[src/rtl/sd_data_serial_card.sv]
// sd_data_serial_card: card-side engine for the SD 4-bit DAT bus.
// Write: receive one block, check the per-line CRC16, return the CRC status token, hold busy.
// Read: send one block with start bit, data, per-line CRC16 and end bit.
// Optional build macro SD_CARD_RX_TIMEOUT_EN: abandon a write whose start bit never arrives.

`ifndef SD_BUS_W
`define SD_BUS_W 4
`endif

module sd_data_serial_card #(
    parameter int unsigned BLKSIZE     = 512,
    parameter int unsigned BUSY_CYCLES = 8
) (
    input  logic                 sd_clk,
    input  logic                 rst,
    input  logic [`SD_BUS_W-1:0] DAT_dat_i,
    output logic [`SD_BUS_W-1:0] DAT_dat_o,
    output logic                 DAT_oe_o,
    input  logic                 start_rd,
    input  logic                 start_wr,
    input  logic [31:0]          tx_data,
    output logic                 tx_rd,
    output logic [31:0]          rx_data,
    output logic                 rx_we,
    output logic                 busy_n,
    output logic                 blk_done,
    output logic                 crc_err
);

    localparam int unsigned W         = `SD_BUS_W;
    localparam logic [15:0] LAST_NIB  = 16'(2 * BLKSIZE - 1);
    localparam logic [15:0] LAST_BUSY = 16'(BUSY_CYCLES - 1);

    typedef enum logic [3:0] {
        StIdle,
        StTxPre,
        StTxStart,
        StTxData,
        StTxCrc,
        StTxEnd,
        StRxWait,
        StRxData,
        StRxCrc,
        StRxEnd,
        StRxStat,
        StRxBusy
    } state_e;

    state_e              state_q, state_d;
    logic [15:0]         cnt_q, cnt_d;
    logic [31:0]         tx_sr_q, tx_sr_d;
    logic [31:0]         rx_sr_q, rx_sr_d;
    logic [W-1:0][15:0]  crc_q, crc_d;
    logic [31:0]         rx_data_q, rx_data_d;
    logic                rx_we_q, rx_we_d;
    logic                crc_err_q, crc_err_d;
    logic                blk_done_q, blk_done_d;
    logic [W-1:0]        dat_out;
    logic                oe_out;
    logic                tx_rd_out;
`ifdef SD_CARD_RX_TIMEOUT_EN
    logic [15:0]         tmo_q, tmo_d;
`endif

    // Serial CRC16 (x^16+x^12+x^5+1), one data bit in, MSB first.
    function automatic logic [15:0] crc16_next(input logic [15:0] crc, input logic bit_in);
        logic fb;
        fb = crc[15] ^ bit_in;
        return {crc[14:0], 1'b0} ^ (fb ? 16'h1021 : 16'h0000);
    endfunction

    // Next-state, datapath and line outputs.
    always_comb begin
        state_d   = state_q;
        cnt_d     = cnt_q;
        tx_sr_d   = tx_sr_q;
        rx_sr_d   = rx_sr_q;
        crc_d     = crc_q;
        rx_data_d = rx_data_q;
        rx_we_d   = 1'b0;
        crc_err_d = crc_err_q;
        dat_out   = '1;
        oe_out    = 1'b0;
        tx_rd_out = 1'b0;
`ifdef SD_CARD_RX_TIMEOUT_EN
        tmo_d     = tmo_q;
`endif
        unique case (state_q)
            StIdle: begin
                // Read wins a simultaneous start; the write request is dropped.
                if (start_rd) begin
                    state_d   = StTxPre;
                    crc_err_d = 1'b0;
                end else if (start_wr) begin
                    state_d   = StRxWait;
                    crc_err_d = 1'b0;
`ifdef SD_CARD_RX_TIMEOUT_EN
                    tmo_d     = 16'd0;
`endif
                end
            end
            StTxPre: begin
                oe_out    = 1'b1;
                tx_rd_out = 1'b1;
                state_d   = StTxStart;
            end
            StTxStart: begin
                oe_out  = 1'b1;
                dat_out = '0;
                tx_sr_d = tx_data;
                cnt_d   = 16'd0;
                crc_d   = '0;
                state_d = StTxData;
            end
            StTxData: begin
                oe_out  = 1'b1;
                dat_out = tx_sr_q[31 -: W];
                for (int i = 0; i < W; i++) begin
                    crc_d[i] = crc16_next(crc_q[i], tx_sr_q[32-W+i]);
                end
                // Last nibble of a word: the next word arrives on this edge, no gap.
                if (cnt_q[2:0] == 3'd7) begin
                    tx_sr_d   = tx_data;
                    tx_rd_out = (cnt_q != LAST_NIB);
                end else begin
                    tx_sr_d = {tx_sr_q[31-W:0], {W{1'b0}}};
                end
                if (cnt_q == LAST_NIB) begin
                    cnt_d   = 16'd0;
                    state_d = StTxCrc;
                end else begin
                    cnt_d = cnt_q + 16'd1;
                end
            end
            StTxCrc: begin
                oe_out = 1'b1;
                for (int i = 0; i < W; i++) begin
                    dat_out[i] = crc_q[i][15];
                    crc_d[i]   = {crc_q[i][14:0], 1'b0};
                end
                if (cnt_q == 16'd15) begin
                    cnt_d   = 16'd0;
                    state_d = StTxEnd;
                end else begin
                    cnt_d = cnt_q + 16'd1;
                end
            end
            StTxEnd: begin
                oe_out  = 1'b1;
                state_d = StIdle;
            end
            StRxWait: begin
                // The start-bit cycle itself carries no data.
                if (DAT_dat_i == '0) begin
                    state_d = StRxData;
                    cnt_d   = 16'd0;
                    crc_d   = '0;
                end
`ifdef SD_CARD_RX_TIMEOUT_EN
                else if (tmo_q == 16'hFFFE) begin
                    state_d   = StIdle;
                    crc_err_d = 1'b1;
                end else begin
                    tmo_d = tmo_q + 16'd1;
                end
`endif
            end
            StRxData: begin
                rx_sr_d = {rx_sr_q[31-W:0], DAT_dat_i};
                for (int i = 0; i < W; i++) begin
                    crc_d[i] = crc16_next(crc_q[i], DAT_dat_i[i]);
                end
                if (cnt_q[2:0] == 3'd7) begin
                    rx_data_d = {rx_sr_q[31-W:0], DAT_dat_i};
                    rx_we_d   = 1'b1;
                end
                if (cnt_q == LAST_NIB) begin
                    cnt_d   = 16'd0;
                    state_d = StRxCrc;
                end else begin
                    cnt_d = cnt_q + 16'd1;
                end
            end
            StRxCrc: begin
                for (int i = 0; i < W; i++) begin
                    if (DAT_dat_i[i] != crc_q[i][15]) begin
                        crc_err_d = 1'b1;
                    end
                    crc_d[i] = {crc_q[i][14:0], 1'b0};
                end
                if (cnt_q == 16'd15) begin
                    cnt_d   = 16'd0;
                    state_d = StRxEnd;
                end else begin
                    cnt_d = cnt_q + 16'd1;
                end
            end
            StRxEnd: begin
                if (DAT_dat_i != '1) begin
                    crc_err_d = 1'b1;
                end
                cnt_d   = 16'd0;
                state_d = StRxStat;
            end
            StRxStat: begin
                // Two turnaround cycles, then 0,s2,s1,s0,1 on DAT0 (010 ok, 101 error).
                if (cnt_q >= 16'd2) begin
                    oe_out = 1'b1;
                    case (cnt_q[2:0])
                        3'd2:    dat_out[0] = 1'b0;
                        3'd3:    dat_out[0] = crc_err_q;
                        3'd4:    dat_out[0] = ~crc_err_q;
                        3'd5:    dat_out[0] = crc_err_q;
                        default: dat_out[0] = 1'b1;
                    endcase
                end
                if (cnt_q == 16'd6) begin
                    cnt_d   = 16'd0;
                    state_d = StRxBusy;
                end else begin
                    cnt_d = cnt_q + 16'd1;
                end
            end
            StRxBusy: begin
                oe_out     = 1'b1;
                dat_out[0] = 1'b0;
                if (cnt_q == LAST_BUSY) begin
                    cnt_d   = 16'd0;
                    state_d = StIdle;
                end else begin
                    cnt_d = cnt_q + 16'd1;
                end
            end
            default: begin
                state_d = StIdle;
            end
        endcase
    end

    // blk_done marks the first IDLE cycle after any transfer.
    always_comb begin
        blk_done_d = (state_q != StIdle) && (state_d == StIdle);
    end

    // State and datapath registers; reset aborts any transfer at once.
    always_ff @(posedge sd_clk or posedge rst) begin
        if (rst) begin
            state_q    <= StIdle;
            cnt_q      <= 16'd0;
            tx_sr_q    <= 32'd0;
            rx_sr_q    <= 32'd0;
            crc_q      <= '0;
            rx_data_q  <= 32'd0;
            rx_we_q    <= 1'b0;
            crc_err_q  <= 1'b0;
            blk_done_q <= 1'b0;
        end else begin
            state_q    <= state_d;
            cnt_q      <= cnt_d;
            tx_sr_q    <= tx_sr_d;
            rx_sr_q    <= rx_sr_d;
            crc_q      <= crc_d;
            rx_data_q  <= rx_data_d;
            rx_we_q    <= rx_we_d;
            crc_err_q  <= crc_err_d;
            blk_done_q <= blk_done_d;
        end
    end

`ifdef SD_CARD_RX_TIMEOUT_EN
    // Start-bit wait counter.
    always_ff @(posedge sd_clk or posedge rst) begin
        if (rst) begin
            tmo_q <= 16'd0;
        end else begin
            tmo_q <= tmo_d;
        end
    end
`endif

    assign DAT_dat_o = dat_out;
    assign DAT_oe_o  = oe_out;
    assign tx_rd     = tx_rd_out;
    assign rx_data   = rx_data_q;
    assign rx_we     = rx_we_q;
    assign busy_n    = (state_q == StIdle);
    assign blk_done  = blk_done_q;
    assign crc_err   = crc_err_q;

endmodule

[config.mk]
export PLATFORM = ihp-sg13g2
export DESIGN_NAME = sd_data_serial_card
export DESIGN_NICKNAME = d
export VERILOG_FILES = /design/src/rtl/sd_data_serial_card.sv
export SDC_FILE = /design/constraint.sdc
export NUM_CORES = 1
export LEC_CHECK = 0
export ABC_AREA = 1
export BUFFER_PORTS_ARGS = -buffer_cell sg13g2_buf_2
export CORE_MARGIN = 22
export CORE_UTILIZATION = 31
export CTS_CLUSTER_DIAMETER = 80
export DETAILED_ROUTE_END_ITERATION = 16
export GPL_TIMING_DRIVEN = 0
export SYNTH_ARGS = -nofsm -noshare
export SYNTH_HDL_FRONTEND = slang
export SYNTH_SLANG_ARGS = --single-unit
[constraint.sdc]
create_clock -name sd_clk -period 4.53 [get_ports sd_clk]
set_input_delay 0.2265 -clock sd_clk [delete_from_list [all_inputs] [get_ports sd_clk]]
set_output_delay 0.2265 -clock sd_clk [all_outputs]
set_load 0.01 [all_outputs]
[ihp-sg13g2_excerpts/config.mk]
# Some lines of ihp-sg13g2/config.mk
# A value set with ?= is a default, which the design's own settings replace.
export DONT_USE_CELLS += \
sg13g2_lgcp_1 \
sg13g2_sighold \
sg13g2_slgcp_1 \
sg13g2_dfrbp_2
export IO_PLACER_V ?= Metal2
export IO_PLACER_H ?= Metal3
export CORE_MARGIN ?= 17.5
export PLACE_DENSITY ?= 0.65
export MIN_ROUTING_LAYER    ?= Metal2
export MAX_ROUTING_LAYER    ?= Metal5
[ihp-sg13g2_excerpts/tech.lef]
# Some lines of ihp-sg13g2/lef/sg13g2_tech.lef
LAYER Metal2
  TYPE ROUTING ;
  DIRECTION VERTICAL ;
  PITCH 0.48 ;
  WIDTH 0.20 ;
END Metal2
LAYER Metal3
  TYPE ROUTING ;
  DIRECTION HORIZONTAL ;
  PITCH 0.42 ;
  WIDTH 0.20 ;
END Metal3
LAYER Metal4
  TYPE ROUTING ;
  DIRECTION VERTICAL ;
  PITCH 0.48 ;
  WIDTH 0.20 ;
END Metal4
LAYER Metal5
  TYPE ROUTING ;
  DIRECTION HORIZONTAL ;
  PITCH 0.42 ;
  WIDTH 0.20 ;
END Metal5
# Some lines of ihp-sg13g2/lef/sg13g2_stdcell.lef
SITE CoreSite
  CLASS CORE ;
  SIZE 0.48 BY 3.78 ;
END CoreSite
[ihp-sg13g2_excerpts/setRC.tcl]
# Some lines of ihp-sg13g2/setRC.tcl
# kohm/um and pF/um, for estimates until the routed wires are extracted.
set_layer_rc -layer Metal2 -resistance 2.53519E-03 -capacitance 1.69121E-04
set_layer_rc -layer Metal3 -resistance 1.54329E-03 -capacitance 1.82832E-04
set_layer_rc -layer Metal4 -resistance 6.31424E-04 -capacitance 1.66454E-04
set_layer_rc -layer Metal5 -resistance 6.84051E-04 -capacitance 8.57431E-05
set_wire_rc -signal -resistance 2.07259E-03 -capacitance 1.73072E-04
set_wire_rc -clock -resistance 2.48603E-03 -capacitance 1.44812E-04
[ihp-sg13g2_excerpts/cells.lib]
/* Parts of the Liberty data used for synthesis and timing (excerpt, values as in the source). It
   holds, for a selection of cell families, the type with the most total area after synthesis. Some
   cells of the worst setup path after synthesis are included. Delay tables are given for some arcs
   of that path. Everything else is left out. */
/* ihp-sg13g2/lib/sg13g2_stdcell_typ_1p20V_25C.lib */
library (sg13g2_stdcell_typ_1p20V_25C) {
  delay_model : table_lookup;
  capacitive_load_unit (1,pf);
  leakage_power_unit : "1pW";
  time_unit : "1ns";
  voltage_unit : "1V";
  nom_temperature : 25;
  nom_voltage : 1.2;
  operating_conditions (sg13g2_stdcell_typ_1p20V_25C) {
    process : 1;
    temperature : 25;
    voltage : 1.2;
  }
  lu_table_template (TIMING_DELAY_7x7ds1) {
    variable_1 : input_net_transition;
    variable_2 : total_output_net_capacitance;
  }
  cell (sg13g2_a21oi_1) {
    area : 9.072;
    cell_leakage_power : 114.477;
    pin (Y) {
      direction : "output";
      function : "!((A1*A2)+B1)";
    }
    pin (A1) {
      direction : "input";
      capacitance : 0.00301392;
    }
    pin (A2) {
      direction : "input";
      capacitance : 0.00304949;
    }
    pin (B1) {
      direction : "input";
      capacitance : 0.00287829;
    }
  }
  cell (sg13g2_buf_8) {
    area : 23.5872;
    pin (X) {
      direction : "output";
      function : "A";
      timing () {
        related_pin : "A";
        timing_sense : positive_unate;
        timing_type : combinational;
        cell_fall (TIMING_DELAY_7x7ds1) {
          index_1 ("0.0186, 0.0966, 0.174, 0.3294, 0.6408, 1.263, 2.5074");
          index_2 ("0.001, 0.1872, 0.312, 0.5184, 0.864, 1.44, 2.4");
          values ( \
            "0.0630408, 0.128584, 0.164302, 0.222447, 0.319423, 0.480942, 0.749679", \
            "0.100198, 0.166951, 0.202729, 0.260967, 0.357986, 0.519298, 0.787991", \
            "0.124937, 0.193854, 0.229647, 0.287936, 0.384826, 0.546217, 0.814808", \
            "0.160674, 0.234479, 0.270332, 0.328381, 0.425315, 0.58644, 0.855168", \
            "0.209615, 0.292884, 0.329405, 0.386781, 0.483137, 0.643491, 0.912004", \
            "0.270826, 0.368124, 0.405768, 0.465241, 0.5607, 0.720198, 0.98756", \
            "0.347584, 0.465706, 0.509064, 0.569767, 0.666411, 0.82741, 1.09411" \
          );
        }
      }
    }
    pin (A) {
      direction : "input";
      capacitance : 0.00856578;
    }
  }
  cell (sg13g2_dfrbpq_1) {
    area : 48.9888;
    cell_leakage_power : 510.516;
    pin (Q) {
      direction : "output";
      function : "IQ";
    }
    pin (CLK) {
      direction : "input";
      capacitance : 0.00276968;
    }
    pin (D) {
      direction : "input";
      capacitance : 0.00141962;
    }
    pin (RESET_B) {
      direction : "input";
      capacitance : 0.00508666;
    }
    ff (IQ,IQN) {
      clear : "RESET_B'";
      clocked_on : "CLK";
      next_state : "D";
    }
  }
  cell (sg13g2_nand2_1) {
    area : 7.2576;
    cell_leakage_power : 81.2456;
    pin (Y) {
      direction : "output";
      function : "!(A*B)";
    }
    pin (A) {
      direction : "input";
      capacitance : 0.00288593;
    }
    pin (B) {
      direction : "input";
      capacitance : 0.00297812;
    }
  }
  cell (sg13g2_nand2_2) {
    area : 10.8864;
    pin (Y) {
      direction : "output";
      function : "!(A*B)";
      timing () {
        related_pin : "A";
        timing_sense : negative_unate;
        timing_type : combinational;
        cell_rise (TIMING_DELAY_7x7ds1) {
          index_1 ("0.0186, 0.0966, 0.174, 0.3294, 0.6408, 1.263, 2.5074");
          index_2 ("0.001, 0.0468, 0.078, 0.1296, 0.216, 0.36, 0.6");
          values ( \
            "0.0204448, 0.0866931, 0.130066, 0.201709, 0.321519, 0.521535, 0.854174", \
            "0.0389719, 0.129352, 0.17423, 0.246253, 0.366263, 0.566894, 0.898911", \
            "0.0479238, 0.162963, 0.213153, 0.287989, 0.408361, 0.608127, 0.94122", \
            "0.0586559, 0.215349, 0.278572, 0.365618, 0.493871, 0.696396, 1.0294", \
            "0.0700427, 0.290943, 0.376267, 0.490198, 0.644725, 0.866484, 1.20814", \
            "0.0791267, 0.387389, 0.510154, 0.665455, 0.870482, 1.14542, 1.53377", \
            "0.0791996, 0.503868, 0.678895, 0.90381, 1.19155, 1.56492, 2.05927" \
          );
        }
      }
    }
    pin (A) {
      direction : "input";
      capacitance : 0.00559162;
    }
    pin (B) {
      direction : "input";
      capacitance : 0.00571313;
    }
  }
  cell (sg13g2_nor3_1) {
    area : 9.072;
    pin (Y) {
      direction : "output";
      function : "!(A+B+C)";
      timing () {
        related_pin : "C";
        timing_sense : negative_unate;
        timing_type : combinational;
        cell_fall (TIMING_DELAY_7x7ds1) {
          index_1 ("0.0186, 0.0966, 0.174, 0.3294, 0.6408, 1.263, 2.5074");
          index_2 ("0.001, 0.0234, 0.039, 0.0648, 0.108, 0.18, 0.3");
          values ( \
            "0.0238641, 0.073307, 0.106512, 0.161756, 0.253213, 0.406276, 0.661392", \
            "0.0474234, 0.119443, 0.155677, 0.211543, 0.303687, 0.456569, 0.71159", \
            "0.0598103, 0.153787, 0.196343, 0.257812, 0.352501, 0.50582, 0.760773", \
            "0.0751983, 0.2049, 0.259877, 0.334762, 0.441658, 0.601925, 0.857949", \
            "0.0941247, 0.279164, 0.354322, 0.453758, 0.587643, 0.774778, 1.05012", \
            "0.113784, 0.379457, 0.488376, 0.625412, 0.808695, 1.04882, 1.38001", \
            "0.127289, 0.50184, 0.662337, 0.86494, 1.12072, 1.45502, 1.88945" \
          );
        }
      }
    }
    pin (A) {
      direction : "input";
      capacitance : 0.00301098;
    }
    pin (B) {
      direction : "input";
      capacitance : 0.00302226;
    }
    pin (C) {
      direction : "input";
      capacitance : 0.00289876;
    }
  }
  cell (sg13g2_o21ai_1) {
    area : 9.072;
    cell_leakage_power : 126.64;
    pin (Y) {
      direction : "output";
      function : "!((A1+A2)*B1)";
    }
    pin (A1) {
      direction : "input";
      capacitance : 0.00337155;
    }
    pin (A2) {
      direction : "input";
      capacitance : 0.0033406;
    }
    pin (B1) {
      direction : "input";
      capacitance : 0.00320963;
    }
  }
}
Word level (Yosys, flattened, before mapping). Index checks and enable logic that the tools add are counted.

Add/sub/neg operators: 1. Magnitude comparators: 1. Equality and inequality tests: 30. Multiplexer cells: 46. Bitwise operators: 17. Reduce and logical (&&, ||, !) cells: 19.

Operators with widths (count): 64-bit one-hot mux with 5 select lines (1); 16-bit by 13-bit XOR with 16-bit output (8); 13-bit 2-to-1 mux (8); 16-bit one-hot mux with 6 select lines (1); 16-bit 2-to-1 mux (5); 64-bit 2-to-1 mux (1); 32-bit one-hot mux with 2 select lines (1); 4-bit one-hot mux with 11 select lines (1); 4-bit 2-to-1 mux (9); 16-bit by 3-bit equality test with 1-bit output (second input constant) (2); 32-bit 2-to-1 mux (1); 16-bit by 1-bit adder with 16-bit output (second input constant) (1); 16-bit by 10-bit equality test with 1-bit output (second input constant) (1); 16-bit by 4-bit equality test with 1-bit output (second input constant) (1); 4-bit by 3-bit equality test with 1-bit output (second input constant) (4); 4-bit equality test (second input constant) (4); 16-bit by 2-bit >= comparator with 1-bit output (second input constant) (1); 16-bit by 10-bit != test with 1-bit output (second input constant) (1); 4-bit logical NOT (3); 1-bit 2-to-1 mux (12); 2-bit OR reduction (5); 3-bit equality test (second input constant) (3); 3-bit one-hot mux with 3 select lines (1); 4-bit by 2-bit equality test with 1-bit output (second input constant) (2); other kinds (21) (37).

Register bits: 179. Input bits: 40. Output and inout port bits: 42. Word-level logic and storage cells: 126.

Longest topological paths before layout.
Depth after elaboration: 6. Mapped depth: 15. Depth with buffers taken out: 12.

Least setup slack after synthesis. No wires, ideal clock.

Path kind: reg-to-reg. Start: register state_q[1]. End: register crc_q[18] in the netlist's numbering. Arrival time: 1.085 ns. Path slack: 3.326 ns. Cell stages (with the launch flop): 13. Buffers on the path: 4. Cell sequence: dfrbpq_1 -> inv_1 -> nand3_1 -> buf_2 -> inv_2 -> nor2_2 -> nand2_1 -> buf_8 -> nand2_2 -> buf_8 -> buf_4 -> nor3_1 -> a21o_1.

Word-level cells in the longest chain between the ends: 4. Elaborated cells on any way between the ends: 11.

RTL lines: start, declared (line 49) `state_e state_q, state_d;`; start signal, assigned (line 248) `state_q <= StIdle;`; start signal, assigned (line 258) `state_q <= state_d;`; 4-bit equality test / 4-bit by 3-bit equality test with 1-bit output (equally long branches) (line 88) `unique case (state_q)`; 2-bit OR reduction (no source line); 5-bit nonzero test (no source line); 2-bit AND reduction (no source line); end signal, assigned (line 262) `crc_q <= crc_d;`; end, declared (line 53) `logic [W-1:0][15:0] crc_q, crc_d;`.

Several ways; a longest one is shown, not always the timed one. A chain may end at the register's enable or synchronous reset.

Final worst setup path.
Start: register state_q[0]. End: register crc_q[7] in the netlist's numbering.

The elaborated chain is that of the path after synthesis.

Cells and area after synthesis, for the excerpt's cell types.
Instances and area: dfrbpq_1 (count 179, area 8769.0 µm²); o21ai_1 (count 99, area 898.1 µm²); a21oi_1 (count 76, area 689.5 µm²); nand2_1 (count 95, area 689.5 µm²); nor3_1 (count 33, area 299.4 µm²); nand2_2 (count 8, area 87.1 µm²); buf_8 (count 2, area 47.2 µm²); other types (22) (count 398, area 3401.3 µm²); all cells (count 890, area 14881.0 µm²).

Slew, load and delay along the worst setup path after synthesis. No wires, ideal clock.

Path kind: reg-to-reg. Launch clock arrival: 0.0000 ns.

Arcs: dfrbpq_1 (timing arc CLK to Q, transitions rise to rise, input transition 0.0000 ns, fanout 5, load capacitance 0.0208 pF, arc delay 0.2050 ns); inv_1 (timing arc A to Y, transitions rise to fall, input transition 0.0933 ns, fanout 4, load capacitance 0.0122 pF, arc delay 0.0772 ns); nand3_1 (timing arc B to Y, transitions fall to rise, input transition 0.0563 ns, fanout 1, load capacitance 0.0027 pF, arc delay 0.0481 ns); buf_2 (timing arc A to X, transitions rise to rise, input transition 0.0353 ns, fanout 6, load capacitance 0.0215 pF, arc delay 0.0956 ns); inv_2 (timing arc A to Y, transitions rise to fall, input transition 0.0554 ns, fanout 5, load capacitance 0.0178 pF, arc delay 0.0502 ns); nor2_2 (timing arc A to Y, transitions fall to rise, input transition 0.0390 ns, fanout 4, load capacitance 0.0119 pF, arc delay 0.0789 ns); nand2_1 (timing arc A to Y, transitions rise to fall, input transition 0.0694 ns, fanout 1, load capacitance 0.0084 pF, arc delay 0.0802 ns); buf_8 (timing arc A to X, transitions fall to fall, input transition 0.0672 ns, fanout 10, load capacitance 0.0299 pF, arc delay 0.0964 ns); nand2_2 (timing arc A to Y, transitions fall to rise, input transition 0.0283 ns, fanout 1, load capacitance 0.0087 pF, arc delay 0.0344 ns); buf_8 (timing arc A to X, transitions rise to rise, input transition 0.0427 ns, fanout 8, load capacitance 0.0340 pF, arc delay 0.0805 ns); buf_4 (timing arc A to X, transitions rise to rise, input transition 0.0313 ns, fanout 10, load capacitance 0.0298 pF, arc delay 0.1012 ns); nor3_1 (timing arc C to Y, transitions rise to fall, input transition 0.0468 ns, fanout 1, load capacitance 0.0026 pF, arc delay 0.0364 ns); a21o_1 (timing arc B1 to X, transitions fall to fall, input transition 0.0422 ns, fanout 1, load capacitance 0.0014 pF, arc delay 0.1012 ns).

Arrival time: 1.0854 ns. Data required time: 4.4111 ns. Path slack: 3.3256 ns.

==> flow_metrics.py <==
metrics = {
    "outcome": {
        "status": "complete, but fails checks",
        "violations": "fanout limit",
    },
    "timing": {
        "fin_ws_ns": 2.547,
        "finalCritPeriodShare": 0.4377,
        "whs_ns": 0.02861,
        "rsz0062_at_grt": "false",
        "finalMaxSlewViolations": 0,
        "fin_crit_ns": 1.983,
        "worstMarginPinSlew_ns": 0.3094,
        "fin_worst_skew_ns": 0.009539,
        "fanout_violations": 1,
        "fmax_mhz": 504.3,
        "setup_viol": 0,
        "hold_viol": 0,
        "slew_headroom": 0.8766,
    },
    "setup_path": {
        "rrSetupSlack_ns": 2.55,
        "critPathLaunch": "state_q[0]",
        "r2r_start": "state_q[0]",
        "path_class": "reg -> reg",
        "cp-endpoint": "crc_q[7]",
        "arrival_ns": 2.23,
        "start_kind": "register",
        "critical_path_required_ns": 4.78,
        "critPathCaptureType": "register",
        "reg2reg_depth": 15,
        "crit_fanout": 8,
        "rr_endpoint": "crc_q[7]",
    },
    "cts": {
        "cts_tree": "done",
        "cts_buffers": 49,
        "cts.sinks": 179,
        "cts-resized-gates": 0,
        "cts_root_buf": "buf_8",
        "post-cts-setup-buffer-count": 0,
        "cts_buffer_depth": 3,
        "htreeDepth": 5,
        "clock_latency_ns": 0.38,
        "ctsHoldBuffers": 0,
        "cts.clk_slew.worst_paths_ns": 0.03,
    },
    "place": {
        "dp_slack_ns": 2.589,
        "place_inst": 1047,
        "gp_congestion": 0.5226,
        "port_buffers": 81,
        "dp_hpwl_um": 23200,
    },
    "synthesis": {
        "netlist_instances": 890,
        "ys_warn_count": 1,
        "ys_types": 29,
        "synth_area_sq_um": 14880,
        "synth_ff_type": "dfrbpq_1",
        "ys_seq_area_frac": 0.5893,
        "synth-seq-cells": 179,
        "syn_nets": 930,
        "syn_area_per_cell_sq_um": 16.72,
    },
    "pwr": {
        "p_seq_frac": 0.565,
        "finalPower_uw": 4556,
        "p_per_area_nw_per_um2": 256.5,
        "p_switching_uw": 823.1,
        "cellInternalPower_uw": 3731,
        "leakage_uw": 1.942,
        "combPwrFrac": 0.089,
        "clkPwrFrac": 0.346,
        "ir_drop_mv": 3.038,
        "swShare": 0.1807,
    },
    "drt": {
        "vias_per_cell": 6.101,
        "drt_iter0_markers": 387,
        "firstDrtPassIters": 4,
        "wl_per_cell_um": 27.36,
        "drc_errors": 0,
        "wl_um": 30400,
        "ant_nets": 0,
        "vias": 6778,
    },
    "die": {
        "fp.dieH_um": 263.1,
        "start_util": 0.3156,
        "dieWidth_um": 263.1,
        "coreArea_sq_um": 47160,
        "io_pins": 82,
        "num_tap_cells": 0,
        "rows": 57,
        "dieArea_sq_um": 69220,
    },
    "final_layout": {
        "final_cell_mix": "dfrbpq_1, inv_1, buf_1, o21ai_1, nand2_1",
        "syn_to_final_growth_pct": 19.32,
        "layout_commonest_cell": "dfrbpq_1",
        "layout-drive-gt1-share": 0.1674,
        "n_antenna_cell": 0,
        "post-route-util": 0.3765,
        "nets": 1140,
        "final_cells": 1111,
    },
    "global_routing": {
        "grt-ovfl-total": 0,
        "grt_pass1_wl_um": 47530,
        "grt_max_degree": 17,
        "antenna_found_initial": 0,
        "grt_pass1_vias": 7233,
        "track_usage": 0.05883,
    },
    "worst_hold_path": {
        "hold_start": "tx_data[1]",
        "hold_path.class": "in -> reg",
    },
    "job": {
        "cap_violations": 0,
    },
}
final cells by class:
class,count,area [sq um]
Clock inverter,13,70.76
Buffer,46,468.1
Clock buffer,49,1504
Sequential cell,179,8769
Multi-Input combinational cell,542,4944
Fill cell,2975,29400
Inverter,123,700.4
Timing Repair Buffer,159,1301
cells in the mapped netlist (5+ instances only):
| library cell | instances | area share |
|---|---|---|
| a21oi_1 | 76 | 0.046 |
| nor3_1 | 33 | 0.020 |
| a22oi_1 | 19 | 0.014 |
| xor2_1 | 5 | 0.0049 |
| buf_2 | 12 | 0.0073 |
| nand2_2 | 8 | 0.0059 |
| buf_4 | 11 | 0.011 |
| nand3_1 | 52 | 0.032 |
| buf_1 | 21 | 0.010 |
| nor2_1 | 74 | 0.036 |
| o21ai_1 | 99 | 0.060 |
| nand2_1 | 95 | 0.046 |
| nor2b_1 | 5 | 0.0030 |
| nand2b_1 | 5 | 0.0030 |
| nand4_1 | 8 | 0.0059 |
| a21o_1 | 38 | 0.032 |
| inv_1 | 112 | 0.041 |
| nor2_2 | 9 | 0.0066 |
| inv_2 | 8 | 0.0039 |
| dfrbpq_1 | 179 | 0.59 |
worst min-delay path by stage:
stage	to	slack (ns)	depth (start not counted)
4_1_cts	tx_sr_q[1]	0.008	3
2_1_floorplan	crc_q[12]	0.27	2
5_1_grt	tx_sr_q[1]	0.004	3
3_3_place_gp	rx_sr_q[10]	0.28	2
3_5_place_dp	crc_q[12]	0.28	2
6_report	tx_sr_q[1]	0.03	3
critical path: stages, from the launching register on:
cell	delay, ns
dfrbpq_1	0.23
nor2_2	0.10
nand3_1	0.08
buf_2	0.13
inv_2	0.07
nor2_2	0.07
nand2_1	0.06
buf_8	0.08
buf_1	0.18
nand2_2	0.09
buf_8	0.10
inv_4	0.03
buf_1	0.17
buf_4	0.16
buf_1	0.21
o21ai_1	0.11
cells by family (layout without fill, tap and decap cells):
group	after synthesis	after routing	share of synthesized area
buffers and inverters	169	390	0.07852
xor gates and xnor gates	9	9	0.008779
AOI/OAI and AO/OA	232	232	0.1530
and+or+nand+nor	297	297	0.1656
muxes	4	4	0.004877
DFF	179	179	0.5893
stage by stage:
| step | setup TNS (ns) | instance area [sq um] |
|---|---|---|
| CTS | 0 | 17740 |
| global placement | -28.84 | 15620 |
| global route | 0 | 17760 |
| finish | 0 | 17760 |
| detailed placement | 0 | 16170 |
| floorplan | 0 | 14880 |
power groups by stage:
stage	Clock [uW]	Sequential [uW]	Combinational, uW
after global routing	1660	2590	462
after floorplan	0	2590	295
after global placement	0	2620	380
after CTS	1590	2580	406
after detailed placement	0	2590	400
final	1580	2580	404
per-layer routing:
metal   global-route usage  wire, um  up-vias
Metal1                   -         -     3520
Metal4                   0       658        0
Metal3              0.1013     14640      103
Metal5                   0         0        -
Metal2              0.1376     15100     3155
flip-flops by register name, indices dropped and copies added (netlist names):
| signal | flops |
|---|---|
| tx_sr_q | 32 |
| rx_sr_q | 28 |
| state_q | 4 |
| crc_q | 64 |
| blk_done | 1 |
| rx_we | 1 |
| rx_data | 32 |
| crc_err | 1 |
| cnt_q | 16 |
No activity file was read; power rests on OpenSTA's default activity.
